## config.mk

```make
export PLATFORM = asap7
export DESIGN_NAME = feedback_mux_tree
export DESIGN_NICKNAME = d
export VERILOG_FILES = /design/src/rtl/feedback_mux_tree.sv
export SDC_FILE = /design/constraint.sdc
export NUM_CORES = 1
export LEC_CHECK = 0
export BUFFER_PORTS_ARGS = -buffer_cell BUFx2_ASAP7_75t_R
export CORE_MARGIN = 2.5
export CORE_UTILIZATION = 50
export CORNER = TC
export CTS_BUF_LIST = BUFx8_ASAP7_75t_R
export DETAILED_ROUTE_END_ITERATION = 12
export PLACE_DENSITY = 0.71
export RECOVER_POWER = 50
export SYNTH_ARGS = -nofsm -noshare
export SYNTH_HDL_FRONTEND = slang
export SYNTH_SLANG_ARGS = --single-unit
```

## constraint.sdc

```tcl
# times in ps, capacitances in fF
create_clock -name clk -period 210 [get_ports clk]
set_clock_uncertainty 5 [all_clocks]
set_input_delay 42 -clock clk [delete_from_list [all_inputs] [get_ports clk]]
set_output_delay 42 -clock clk [all_outputs]
set_load 1 [all_outputs]
```

## src/rtl/feedback_mux_tree.sv

```systemverilog
// Pipelined binary feedback mux tree: 2^LEVELS lanes of W bits reduce to one W-bit result.
// Optional select debug port enabled by defining FMT_SEL_DBG_EN.
module feedback_mux_tree #(
  parameter int LEVELS = 3,
  parameter int W      = 1
) (
  input  logic                       clk,
  input  logic                       rst_n,
  input  logic                       in_valid,
  input  logic [(1 << LEVELS)*W-1:0] in_data,
  output logic                       out_valid,
  output logic [W-1:0]               out_data
`ifdef FMT_SEL_DBG_EN
  ,
  output logic [LEVELS-1:0]          sel_dbg
`endif
);

  localparam int N     = 1 << LEVELS;
  localparam int NODES = N - 1;

  logic [W-1:0]    prev_q [N];
  logic [W-1:0]    prev_d [N];
  logic [W-1:0]    node_q [NODES];
  logic [W-1:0]    node_d [NODES];
  logic [W-1:0]    tree   [2*N-1];
  logic [LEVELS:1] v_q;
  logic [LEVELS:1] ld;
  logic [LEVELS:1] sel;
  logic [LEVELS:0] hist_q;
  logic [LEVELS:0] hist_d;

  // tree[0..N-1] is the combinational layer 0; level k registers follow in order.
  always_comb begin
    for (int i = 0; i < N; i++) begin
      prev_d[i] = in_valid ? in_data[i*W +: W] : prev_q[i];
      tree[i]   = prev_q[(i+1) % N][0] ? prev_q[i] : in_data[i*W +: W];
    end
    for (int n = 0; n < NODES; n++) begin
      tree[N+n] = node_q[n];
    end
  end

  always_comb begin
    ld    = '0;
    ld[1] = in_valid;
    for (int k = 2; k <= LEVELS; k++) begin
      ld[k] = v_q[k-1];
    end
    for (int k = 1; k <= LEVELS; k++) begin
      sel[k] = hist_q[LEVELS+1-k];
    end
  end

  // Level k entries sit at tree offset 2N - (2N >> k); its inputs at 2N - (4N >> k).
  always_comb begin
    node_d = node_q;
    for (int k = 1; k <= LEVELS; k++) begin
      for (int j = 0; j < (N >> k); j++) begin
        if (ld[k]) begin
          node_d[N - ((2*N) >> k) + j] = sel[k] ? tree[2*N - ((4*N) >> k) + 2*j + 1]
                                                : tree[2*N - ((4*N) >> k) + 2*j];
        end
      end
    end
  end

  assign out_valid = v_q[LEVELS];
  assign out_data  = node_q[NODES-1];
  assign hist_d    = out_valid ? {hist_q[LEVELS-1:0], out_data[0]} : hist_q;

  always_ff @(posedge clk or negedge rst_n) begin
    if (!rst_n) begin
      for (int i = 0; i < N; i++) prev_q[i] <= '0;
      for (int n = 0; n < NODES; n++) node_q[n] <= '0;
      v_q    <= '0;
      hist_q <= '0;
    end else begin
      prev_q <= prev_d;
      node_q <= node_d;
      v_q    <= ld;
      hist_q <= hist_d;
    end
  end

`ifdef FMT_SEL_DBG_EN
  // Each level's entry carries the selects applied so far, bit k-1 = sel_k.
  logic [LEVELS-1:0] dbg_q [LEVELS];
  logic [LEVELS-1:0] dbg_d [LEVELS];

  always_comb begin
    dbg_d = dbg_q;
    if (ld[1]) dbg_d[0] = LEVELS'(sel[1]);
    for (int k = 2; k <= LEVELS; k++) begin
      if (ld[k]) dbg_d[k-1] = dbg_q[k-2] | (LEVELS'(sel[k]) << (k-1));
    end
  end

  always_ff @(posedge clk or negedge rst_n) begin
    if (!rst_n) begin
      for (int k = 0; k < LEVELS; k++) dbg_q[k] <= '0;
    end else begin
      dbg_q <= dbg_d;
    end
  end

  assign sel_dbg = dbg_q[LEVELS-1];
`endif

endmodule

```

==> flow_metrics.env, run 1 <==
export IMPL_rsz0062_at_grt="false"
export IMPL_final_setup_worst_slack_ps=12.0
export IMPL_yosysWarningCount=1
export IMPL_fin_crit_sh=0.943
export IMPL_cts_clk_slew_worst_paths_ps=15
export IMPL_io_buffers=12
export IMPL_max_slew_worst_pin_slew_ps=97.5
export IMPL_vdd_drop_max_v=0.00930
export IMPL_setup_tns_ps=0
export IMPL_h_tree_depth=1
export IMPL_outcome="completed"
export IMPL_relSlewSlack=0.695
export IMPL_crit_slowest_cell="DFFASRHQNx1"
export IMPL_dp_slack_ps=18.9
export IMPL_layout_min_cycle_time_ps=198
export IMPL_reg2reg_to="node_q[3]"
export IMPL_vias=929
export IMPL_max_freq_mhz=5050
export IMPL_fin_util=0.663
export IMPL_cts_inserted_buffers=3
export IMPL_dieArea_um2=110
export IMPL_syn_inst=98
export IMPL_core_area_um2=27.7
export IMPL_start_util=0.544
export IMPL_cts_tree="built"
export IMPL_power_density_nw_per_um2=16000
export IMPL_avgSynthCellArea_um2=0.154
export IMPL_hold_class="input pin to async pin"
export IMPL_postCtsSetupBuffers=0
export IMPL_cts_sinks=22
export IMPL_wl_m3_um=112
export IMPL_seq_area_frac_synth=0.553
export IMPL_viasPerCell=5.40
export IMPL_ioPinCount=13
export IMPL_n_antenna_cell=0
export IMPL_drcViolationCount=0
export IMPL_clock_latency_ps=44
export IMPL_arrival_ps=151
export IMPL_nets=147
export IMPL_r2r_setup_slack_ps=18
export IMPL_track_usage=0.0278
export IMPL_cp_cell_sequence="INVx2 > BUFx2"
export IMPL_path_max_fanout=4
export IMPL_totalWireLength_um=235
export IMPL_grt_first_pass_wirelength_um=400
export IMPL_drive_above_1_share=0.284
export IMPL_clockBufferDepth=2
export IMPL_regArea_um2=8.34
export IMPL_die_x_um=10.5
export IMPL_drt_antenna_violating_nets=0
export IMPL_maxSlewViolCount=0
export IMPL_slowest_delay_ps=65
export IMPL_layout_common_cells="DFFASRHQNx1 (22), TIEHIx1 (22), NOR2x1 (16)"
export IMPL_worstRegToRegCells=3
export IMPL_top_layer="M5"
export IMPL_synth_cell_area_um2=15.1
export IMPL_wl_m2_um=80
export IMPL_grt_max_degree=23
export IMPL_timing_final_hold_violations=0
export IMPL_grt_pass1_vias=935
export IMPL_grt_remaining_overflow=0
export IMPL_r2r_start="prev_q[7]"
export IMPL_drt_pass1_iterations=2
export IMPL_multi_input_area_um2=5.82
export IMPL_setup_viol=0
export IMPL_wire_per_inst_um=1.37
export IMPL_leakage_nw=10.5
export IMPL_synth_cell_type_count=17
export IMPL_first_iter_violations=10
export IMPL_path_buf_inv=2
export IMPL_n_fill_cell=165
export IMPL_die_y_um=10.5
export IMPL_gp_congestion=0.474
export IMPL_maxCapViolations=0
export IMPL_synth_seq_cells=22
export IMPL_area_growth_pct=21.8
export IMPL_crit_path_start_kind="flip-flop"
export IMPL_end_kind="primary output"
export IMPL_critical_path_class="flip-flop to primary output"
export IMPL_dp_hpwl_um=191
export IMPL_hold_buffers=0
export IMPL_crit_family="flip-flops"
export IMPL_wl_m4_um=25
export IMPL_worstPathRequired_ps=163
export IMPL_cts_root_buf="BUFx8"
export IMPL_num_rows=19
[routing by layer]
layer,track usage,up-vias
M1,-,371
M2,0.0488,512
M3,0.0536,36
M4,0.0193,10
M5,0.0154,0
M6,0,0
M7,0,-
[final cells by class]
cell class / instances / share of cell area
sequential: 22 / 0.454
multi-input combinational: 62 / 0.317
timing repair buffer: 15 / 0.0620
tap: 38 / 0.0604
tie: 22 / 0.0524
clock buffer: 3 / 0.0286
inverter: 10 / 0.0254
[how the worst max path moves through the flow]
| stage | slack [ps] | endpoint | cells after the start | startpoint |
|---|---|---|---|---|
| after floorplan | 25 | node_q[3] | 3 | prev_q[7] |
| after global placement | 20 | node_q[3] | 3 | prev_q[7] |
| after detailed placement | 19 | node_q[3] | 3 | prev_q[7] |
| after CTS | 3 | out_valid | 2 | v_q[3] |
| after global routing | 6 | out_valid | 2 | v_q[3] |
| final | 12 | out_valid | 2 | v_q[3] |
[flip-flops by register name, indices dropped and copies added, names as in the netlist]
register and cells:
node_q 6, out_data 1, hist_q 4, prev_q 8, v_q 3
[synth_stat cells]
cell / number / area share
DFFASRHQNx1: 22 / 0.55
NOR2x1: 16 / 0.093
AO21x1: 13 / 0.075
INVx1: 9 / 0.026
NAND2x1: 8 / 0.046
AND2x2: 7 / 0.041
OA211x2: 7 / 0.054
OR4x1: 4 / 0.027
OA21x2: 3 / 0.020
OR3x1: 2 / 0.012
AOI21x1: 1 / 0.0077
BUFx12f: 1 / 0.017
BUFx2: 1 / 0.0048
BUFx3: 1 / 0.0058
INVx2: 1 / 0.0039
NAND2x2: 1 / 0.0097
TIEHIx1: 1 / 0.0029
[worst reg2reg max path, delay by kind of cell, from the launching register on]
family / cells / stage delay, ps
and+or+nand+nor: 2 / 68
DFF: 1 / 76
AOI/OAI and AO/OA: 1 / 37
[report_power, final]
group          switching [mW]  internal, mW  total (mW)
logic                  0.0278        0.0341      0.0619
clock network          0.0353        0.0488      0.0841
registers              0.0186         0.129       0.148
[through the flow]
stage / hold slack, ps / std cells / area, µm² / total power [mW]
after floorplan: 15.8 / 119 / 16.0 / 0.200
after detailed placement: 48.5 / 169 / 17.8 / 0.212
after CTS: 6.13 / 172 / 18.3 / 0.295
final: 5.49 / 172 / 18.4 / 0.294
after global placement: 48.2 / 169 / 17.8 / 0.212
after global routing: 6.16 / 172 / 18.4 / 0.304
[what timing repair did]
item / in CTS / in global routing
endpoints found under the hold margin: 0 / 0
endpoints found under the setup margin: 0 / 1
gates resized for setup: 0 / 1
[logic make-up after synthesis]
family | share of synthesized area
AO/OA/AOI/OAI | 0.158
other | 0.00290
flip-flops | 0.553
buffers and inverters | 0.0580
AND/OR/NAND/NOR | 0.228
Power figures use the tool's default switching activity.
==> run 2: changes to the inputs <==
Settings changed: CORE_MARGIN 2.5 to 1, CTS_CLUSTER_DIAMETER set to 40.
==> run 2 against run 1 <==
Against the previous run: design area increased by 0.79%; first-iteration DRC count up 10%; global-route usage up 2.4 points; maximum frequency shrank 0.30%; worst setup slack got worse by 0.59 ps; non-clock buffer count grew 1; largest cell class unchanged.
==> flow_metrics.env, run 2 (synthesis gave the netlist of run 1 again) <==
export IMPL_outcome="completed"
export IMPL_h_tree_depth=1
export IMPL_path_max_fanout=4
export IMPL_p_total_mw=0.294
export IMPL_clockBufferDepth=2
export IMPL_die_x_um=7.49
export IMPL_drt_antenna_violating_nets=0
export IMPL_totalWireLength_um=217
export IMPL_dieArea_um2=56.1
export IMPL_setup_viol=0
export IMPL_n_antenna_cell=0
export IMPL_cts_inserted_buffers=3
export IMPL_core_area_um2=29.5
export IMPL_first_iter_violations=11
export IMPL_drt_pass1_iterations=2
export IMPL_postCtsSetupBuffers=0
export IMPL_vdd_drop_max_v=0.00827
export IMPL_grt_first_pass_wirelength_um=384
export IMPL_drive_above_1_share=0.289
export IMPL_die_y_um=7.49
export IMPL_track_usage=0.0522
export IMPL_grt_remaining_overflow=0
export IMPL_cts_tree="built"
export IMPL_maxSlewViolCount=0
export IMPL_r2r_start="prev_q[7]"
export IMPL_grt_max_degree=23
export IMPL_wire_per_inst_um=1.24
export IMPL_layout_min_cycle_time_ps=199
export IMPL_io_buffers=12
export IMPL_nets=148
export IMPL_maxCapViolations=0
export IMPL_r2r_setup_slack_ps=20
export IMPL_cts_clk_slew_worst_paths_ps=15
export IMPL_fin_crit_sh=0.946
export IMPL_ioPinCount=13
export IMPL_worstRegToRegCells=3
export IMPL_vias=934
export IMPL_num_rows=20
export IMPL_max_flop_register="prev_q"
export IMPL_n_fill_cell=174
export IMPL_crit_path_start_kind="flip-flop"
export IMPL_drcViolationCount=0
export IMPL_viasPerCell=5.34
export IMPL_cts_root_buf="BUFx8"
export IMPL_clock_latency_ps=45
export IMPL_max_slew_worst_pin_slew_ps=93.2
export IMPL_rsz0062_at_grt="false"
export IMPL_setup_tns_ps=0
export IMPL_reg2reg_to="node_q[3]"
export IMPL_largest_reg_flops=8
export IMPL_grt_pass1_vias=942
export IMPL_cts_sinks=22
export IMPL_leakage_nw=10.7
export IMPL_end_kind="primary output"
export IMPL_critical_path_class="flip-flop to primary output"
export IMPL_dp_hpwl_um=172
export IMPL_area_growth_pct=22.7
export IMPL_top_regs="prev_q (8), node_q (6), hist_q (4)"
export IMPL_power_density_nw_per_um2=15900
export IMPL_layout_common_cells="DFFASRHQNx1 (22), TIEHIx1 (22), NOR2x1 (16)"
export IMPL_timing_final_hold_violations=0
export IMPL_worstPathRequired_ps=163
export IMPL_start_util=0.512
export IMPL_max_freq_mhz=5030
export IMPL_finalHoldWorstSlack_ps=3.65
export IMPL_relSlewSlack=0.709
export IMPL_hold_class="input pin to async pin"
export IMPL_arrival_ps=152
export IMPL_gp_congestion=0.473
[run 2: changes by cell type in the layout (fill, tap and decap cells not counted), sizes merged]
cell  change
BUF       +1
[run 2: worst max-delay path by stage]
stage / start / end / slack [ps] / cells past startpoint
floorplan: prev_q[7] / node_q[3] / 25 / 3
global placement: prev_q[3] / node_q[5] / 24 / 3
detailed placement: prev_q[7] / node_q[3] / 21 / 3
CTS: v_q[3] / out_valid / 2 / 2
global route: v_q[3] / out_valid / 6 / 2
finish: v_q[3] / out_valid / 11 / 2
[run 2: cell type report]
type	count	area [µm²]	share of cell area
multi-input cells	62	5.82	0.314
clock buffers	3	0.525	0.0284
flip-flops and latches	22	8.34	0.451
tie cells	22	0.962	0.0520
repair buffers	16	1.22	0.0662
inverters	10	0.467	0.0252
well taps	40	1.17	0.0630
[run 2: power breakdown]
group          switching, mW  leakage [nW]  total, mW  internal [mW]
clock network         0.0346         0.716     0.0833         0.0487
logic                 0.0283          5.98     0.0630         0.0348
registers             0.0184          3.96      0.147          0.129
total                 0.0812          10.7      0.294          0.213
[run 2: per-stage QoR]
stage                     instance area, µm²  std cells   util  setup slack, ps
after global routing                    18.5        175  0.628             5.80
after CTS                               18.5        175  0.628             2.01
after detailed placement                18.0        172  0.610             21.4
after global placement                  18.0        172  0.610             23.8
final                                   18.5        175  0.628             11.4
after floorplan                         16.0        119      -             25.0
[run 2: critical path, cell delays in order, from the launching register on]
cell and delay (ps):
DFFASRHQNx1 65, INVx2 20, BUFx2 23
[run 2: timing repair]
action	in CTS	in global routing
hold buffers	0	0
gates resized for setup	0	1
endpoints found under the setup margin	0	1
[run 2: per-layer routing]
layer  wire length, µm  track usage
M2                  79        0.107
M3                 113        0.108
M4                  16       0.0152
M5                   7       0.0252
M6                   0            0
M7                   0            0
==> run 3: changes to the inputs <==
Settings changed: ABC_AREA set to 1, BUFFER_PORTS_ARGS -buffer_cell BUFx2_ASAP7_75t_R to -buffer_cell BUFx3_ASAP7_75t_R, SKIP_CTS_REPAIR_TIMING set to 1.
==> run 3 against run 2 <==
Against the previous run: synthesized cell count up 10%; worst setup slack worse by 8.7 ps; design area rose by 8.8%; critical path depth did not move; final cell count grew 7.4%; sequential power barely moved; global-route usage rose by 0.47 points; first-iteration DRC count grew to 3.2 times the previous value; combinational power grew 21%.
==> flow_metrics.env, run 3 <==
export IMPL_track_usage=0.0569
export IMPL_die_y_um=7.77
export IMPL_n_fill_cell=191
export IMPL_die_x_um=7.77
export IMPL_max_flop_register="prev_q"
export IMPL_largest_reg_flops=8
export IMPL_gp_congestion=0.480
export IMPL_setup_viol=0
export IMPL_cts_root_buf="BUFx8"
export IMPL_grt_remaining_overflow=0
export IMPL_vdd_drop_max_v=0.00852
export IMPL_synth_most_common_cell="DFFASRHQNx1"
export IMPL_synthTopCellsByArea="DFFASRHQNx1 (50%), NOR2x1 (8.9%), AOI21x1 (8.4%)"
export IMPL_finalHoldWorstSlack_ps=8.59
export IMPL_clockBufferDepth=2
export IMPL_syn_inst=108
export IMPL_yosysWarningCount=1
export IMPL_cts_inserted_buffers=3
export IMPL_reg2reg_to="hist_q[2]"
export IMPL_dp_hpwl_um=190
export IMPL_path_max_fanout=5
export IMPL_ioPinCount=13
export IMPL_max_freq_mhz=4820
export IMPL_seq_area_frac_synth=0.501
export IMPL_r2r_setup_slack_ps=45
export IMPL_cts_sinks=22
export IMPL_max_slew_worst_pin_slew_ps=97.3
export IMPL_drt_pass1_iterations=2
export IMPL_synth_cell_type_count=20
export IMPL_synth_top_cell_area_share=0.501
export IMPL_h_tree_depth=1
export IMPL_clock_latency_ps=45
export IMPL_first_iter_violations=35
export IMPL_crit_path_start="v_q[3]"
export IMPL_top_regs="prev_q (8), node_q (6), hist_q (4)"
export IMPL_hold_depth=1
export IMPL_layout_min_cycle_time_ps=207
export IMPL_avgSynthCellArea_um2=0.154
export IMPL_core_area_um2=32.5
export IMPL_rsz0062_at_grt="true"
export IMPL_fin_util=0.620
export IMPL_setup_tns_ps=0
export IMPL_async_flop_share=1.00
export IMPL_dp_slack_ps=42.3
export IMPL_arrival_ps=160
export IMPL_nets=158
export IMPL_crit_path_start_kind="flip-flop"
export IMPL_synth_seq_cells=22
export IMPL_synth_common_cells="DFFASRHQNx1 (22), NOR2x1 (17), AOI21x1 (12)"
export IMPL_fin_crit_sh=0.987
export IMPL_drcViolationCount=0
export IMPL_relSlewSlack=0.696
export IMPL_hold_end="v_q[1]"
export IMPL_grt_first_pass_wirelength_um=429
export IMPL_n_antenna_cell=0
export IMPL_cts_clk_slew_worst_paths_ps=16
export IMPL_cts_tree="built"
export IMPL_power_density_nw_per_um2=15400
export IMPL_num_rows=21
export IMPL_drive_above_1_share=0.315
export IMPL_drt_antenna_violating_nets=0
export IMPL_end_kind="primary output"
export IMPL_io_buffers=12
export IMPL_worstRegToRegCells=4
export IMPL_final_setup_worst_slack_ps=2.65
export IMPL_viasPerCell=5.09
export IMPL_layout_common_cells="DFFASRHQNx1 (22), TIEHIx1 (22), NOR2x1 (17)"
export IMPL_min_from="in_valid"
export IMPL_grt_pass1_vias=1024
export IMPL_r2r_start="v_q[3]"
export IMPL_worstPathRequired_ps=163
export IMPL_maxSlewViolCount=0
export IMPL_dieArea_um2=60.3
export IMPL_timing_final_hold_violations=0
export IMPL_critical_path_class="flip-flop to primary output"
export IMPL_ys_flop_type="DFFASRHQNx1"
export IMPL_synth_cell_area_um2=16.6
export IMPL_grt_max_degree=23
export IMPL_leakage_nw=12.0
export IMPL_totalWireLength_um=244
export IMPL_area_growth_pct=21.0
export IMPL_maxCapViolations=0
export IMPL_p_total_mw=0.311
export IMPL_outcome="completed"
export IMPL_wire_per_inst_um=1.30
export IMPL_start_util=0.513
export IMPL_hold_class="input pin to flip-flop"
export IMPL_vias=957
export IMPL_yosysTopAreaCell="DFFASRHQNx1"
run 3: cell count changes after synthesis, moves of 3 or more:
cell,previous run,this run
AOI21x1,1,12
OR4x1,4,0
OA211x2,7,0
INVx2,1,5
AO21x2,0,8
AND2x2,7,4
OAI21x1,0,5
AO21x1,13,4
run 3: worst max path at each step:
stage                      endpoint  slack, ps
final                     out_valid          3
after floorplan           node_q[4]         59
after global placement    out_valid         45
after CTS                 out_valid         -8
after detailed placement  out_valid         42
after global routing      out_valid      -0.08
run 3: area by class of cell:
| class | instances | area [µm²] | share of cell area |
|---|---|---|---|
| sequential | 22 | 8.34 | 0.414 |
| multi-input combinational | 65 | 6.74 | 0.335 |
| timing repair buffer | 16 | 1.37 | 0.0681 |
| tap | 42 | 1.22 | 0.0608 |
| tie | 22 | 0.962 | 0.0478 |
| inverter | 17 | 0.904 | 0.0449 |
| clock buffer | 3 | 0.525 | 0.0261 |
| clock inverter | 1 | 0.0729 | 0.00362 |
run 3: worst max-delay path, stage by stage, from the launching register on:
cell and delay, ps:
DFFASRHQNx1 80, INVx3 16, BUFx3 19
run 3: logic make-up (layout without fill, tap and decap cells):
logic type / after synthesis / count (layout) / synth area share
and+or+nand+nor: 31 / 31 / 0.177
AOI/OAI and AO/OA: 34 / 34 / 0.228
other: 1 / 22 / 0.00263
DFF: 22 / 22 / 0.501
buffers and inverters: 20 / 37 / 0.0911
run 3: stage by stage:
stage	area, µm²	instances
floorplan	17.6	129
global placement	19.3	181
detailed placement	19.3	181
CTS	19.9	185
global route	20.1	188
finish	20.1	188
run 3: where the power goes:
group	internal (mW)	switching, mW	leakage, nW	total (mW)
sequential	0.126	0.0185	3.91	0.145
combinational	0.0348	0.0412	7.27	0.0760
clock	0.0506	0.0394	0.793	0.0900
run 3: layer usage:
metal	wire length (µm)	part of all wire	GRT usage	vias up
M7	0	0	0	-
M6	0	0	0	0
M5	7	0.029	0.0160	0
M4	17	0.070	0.0203	8
M3	140	0.57	0.137	32
M2	79	0.32	0.101	524
M1	-	-	-	393
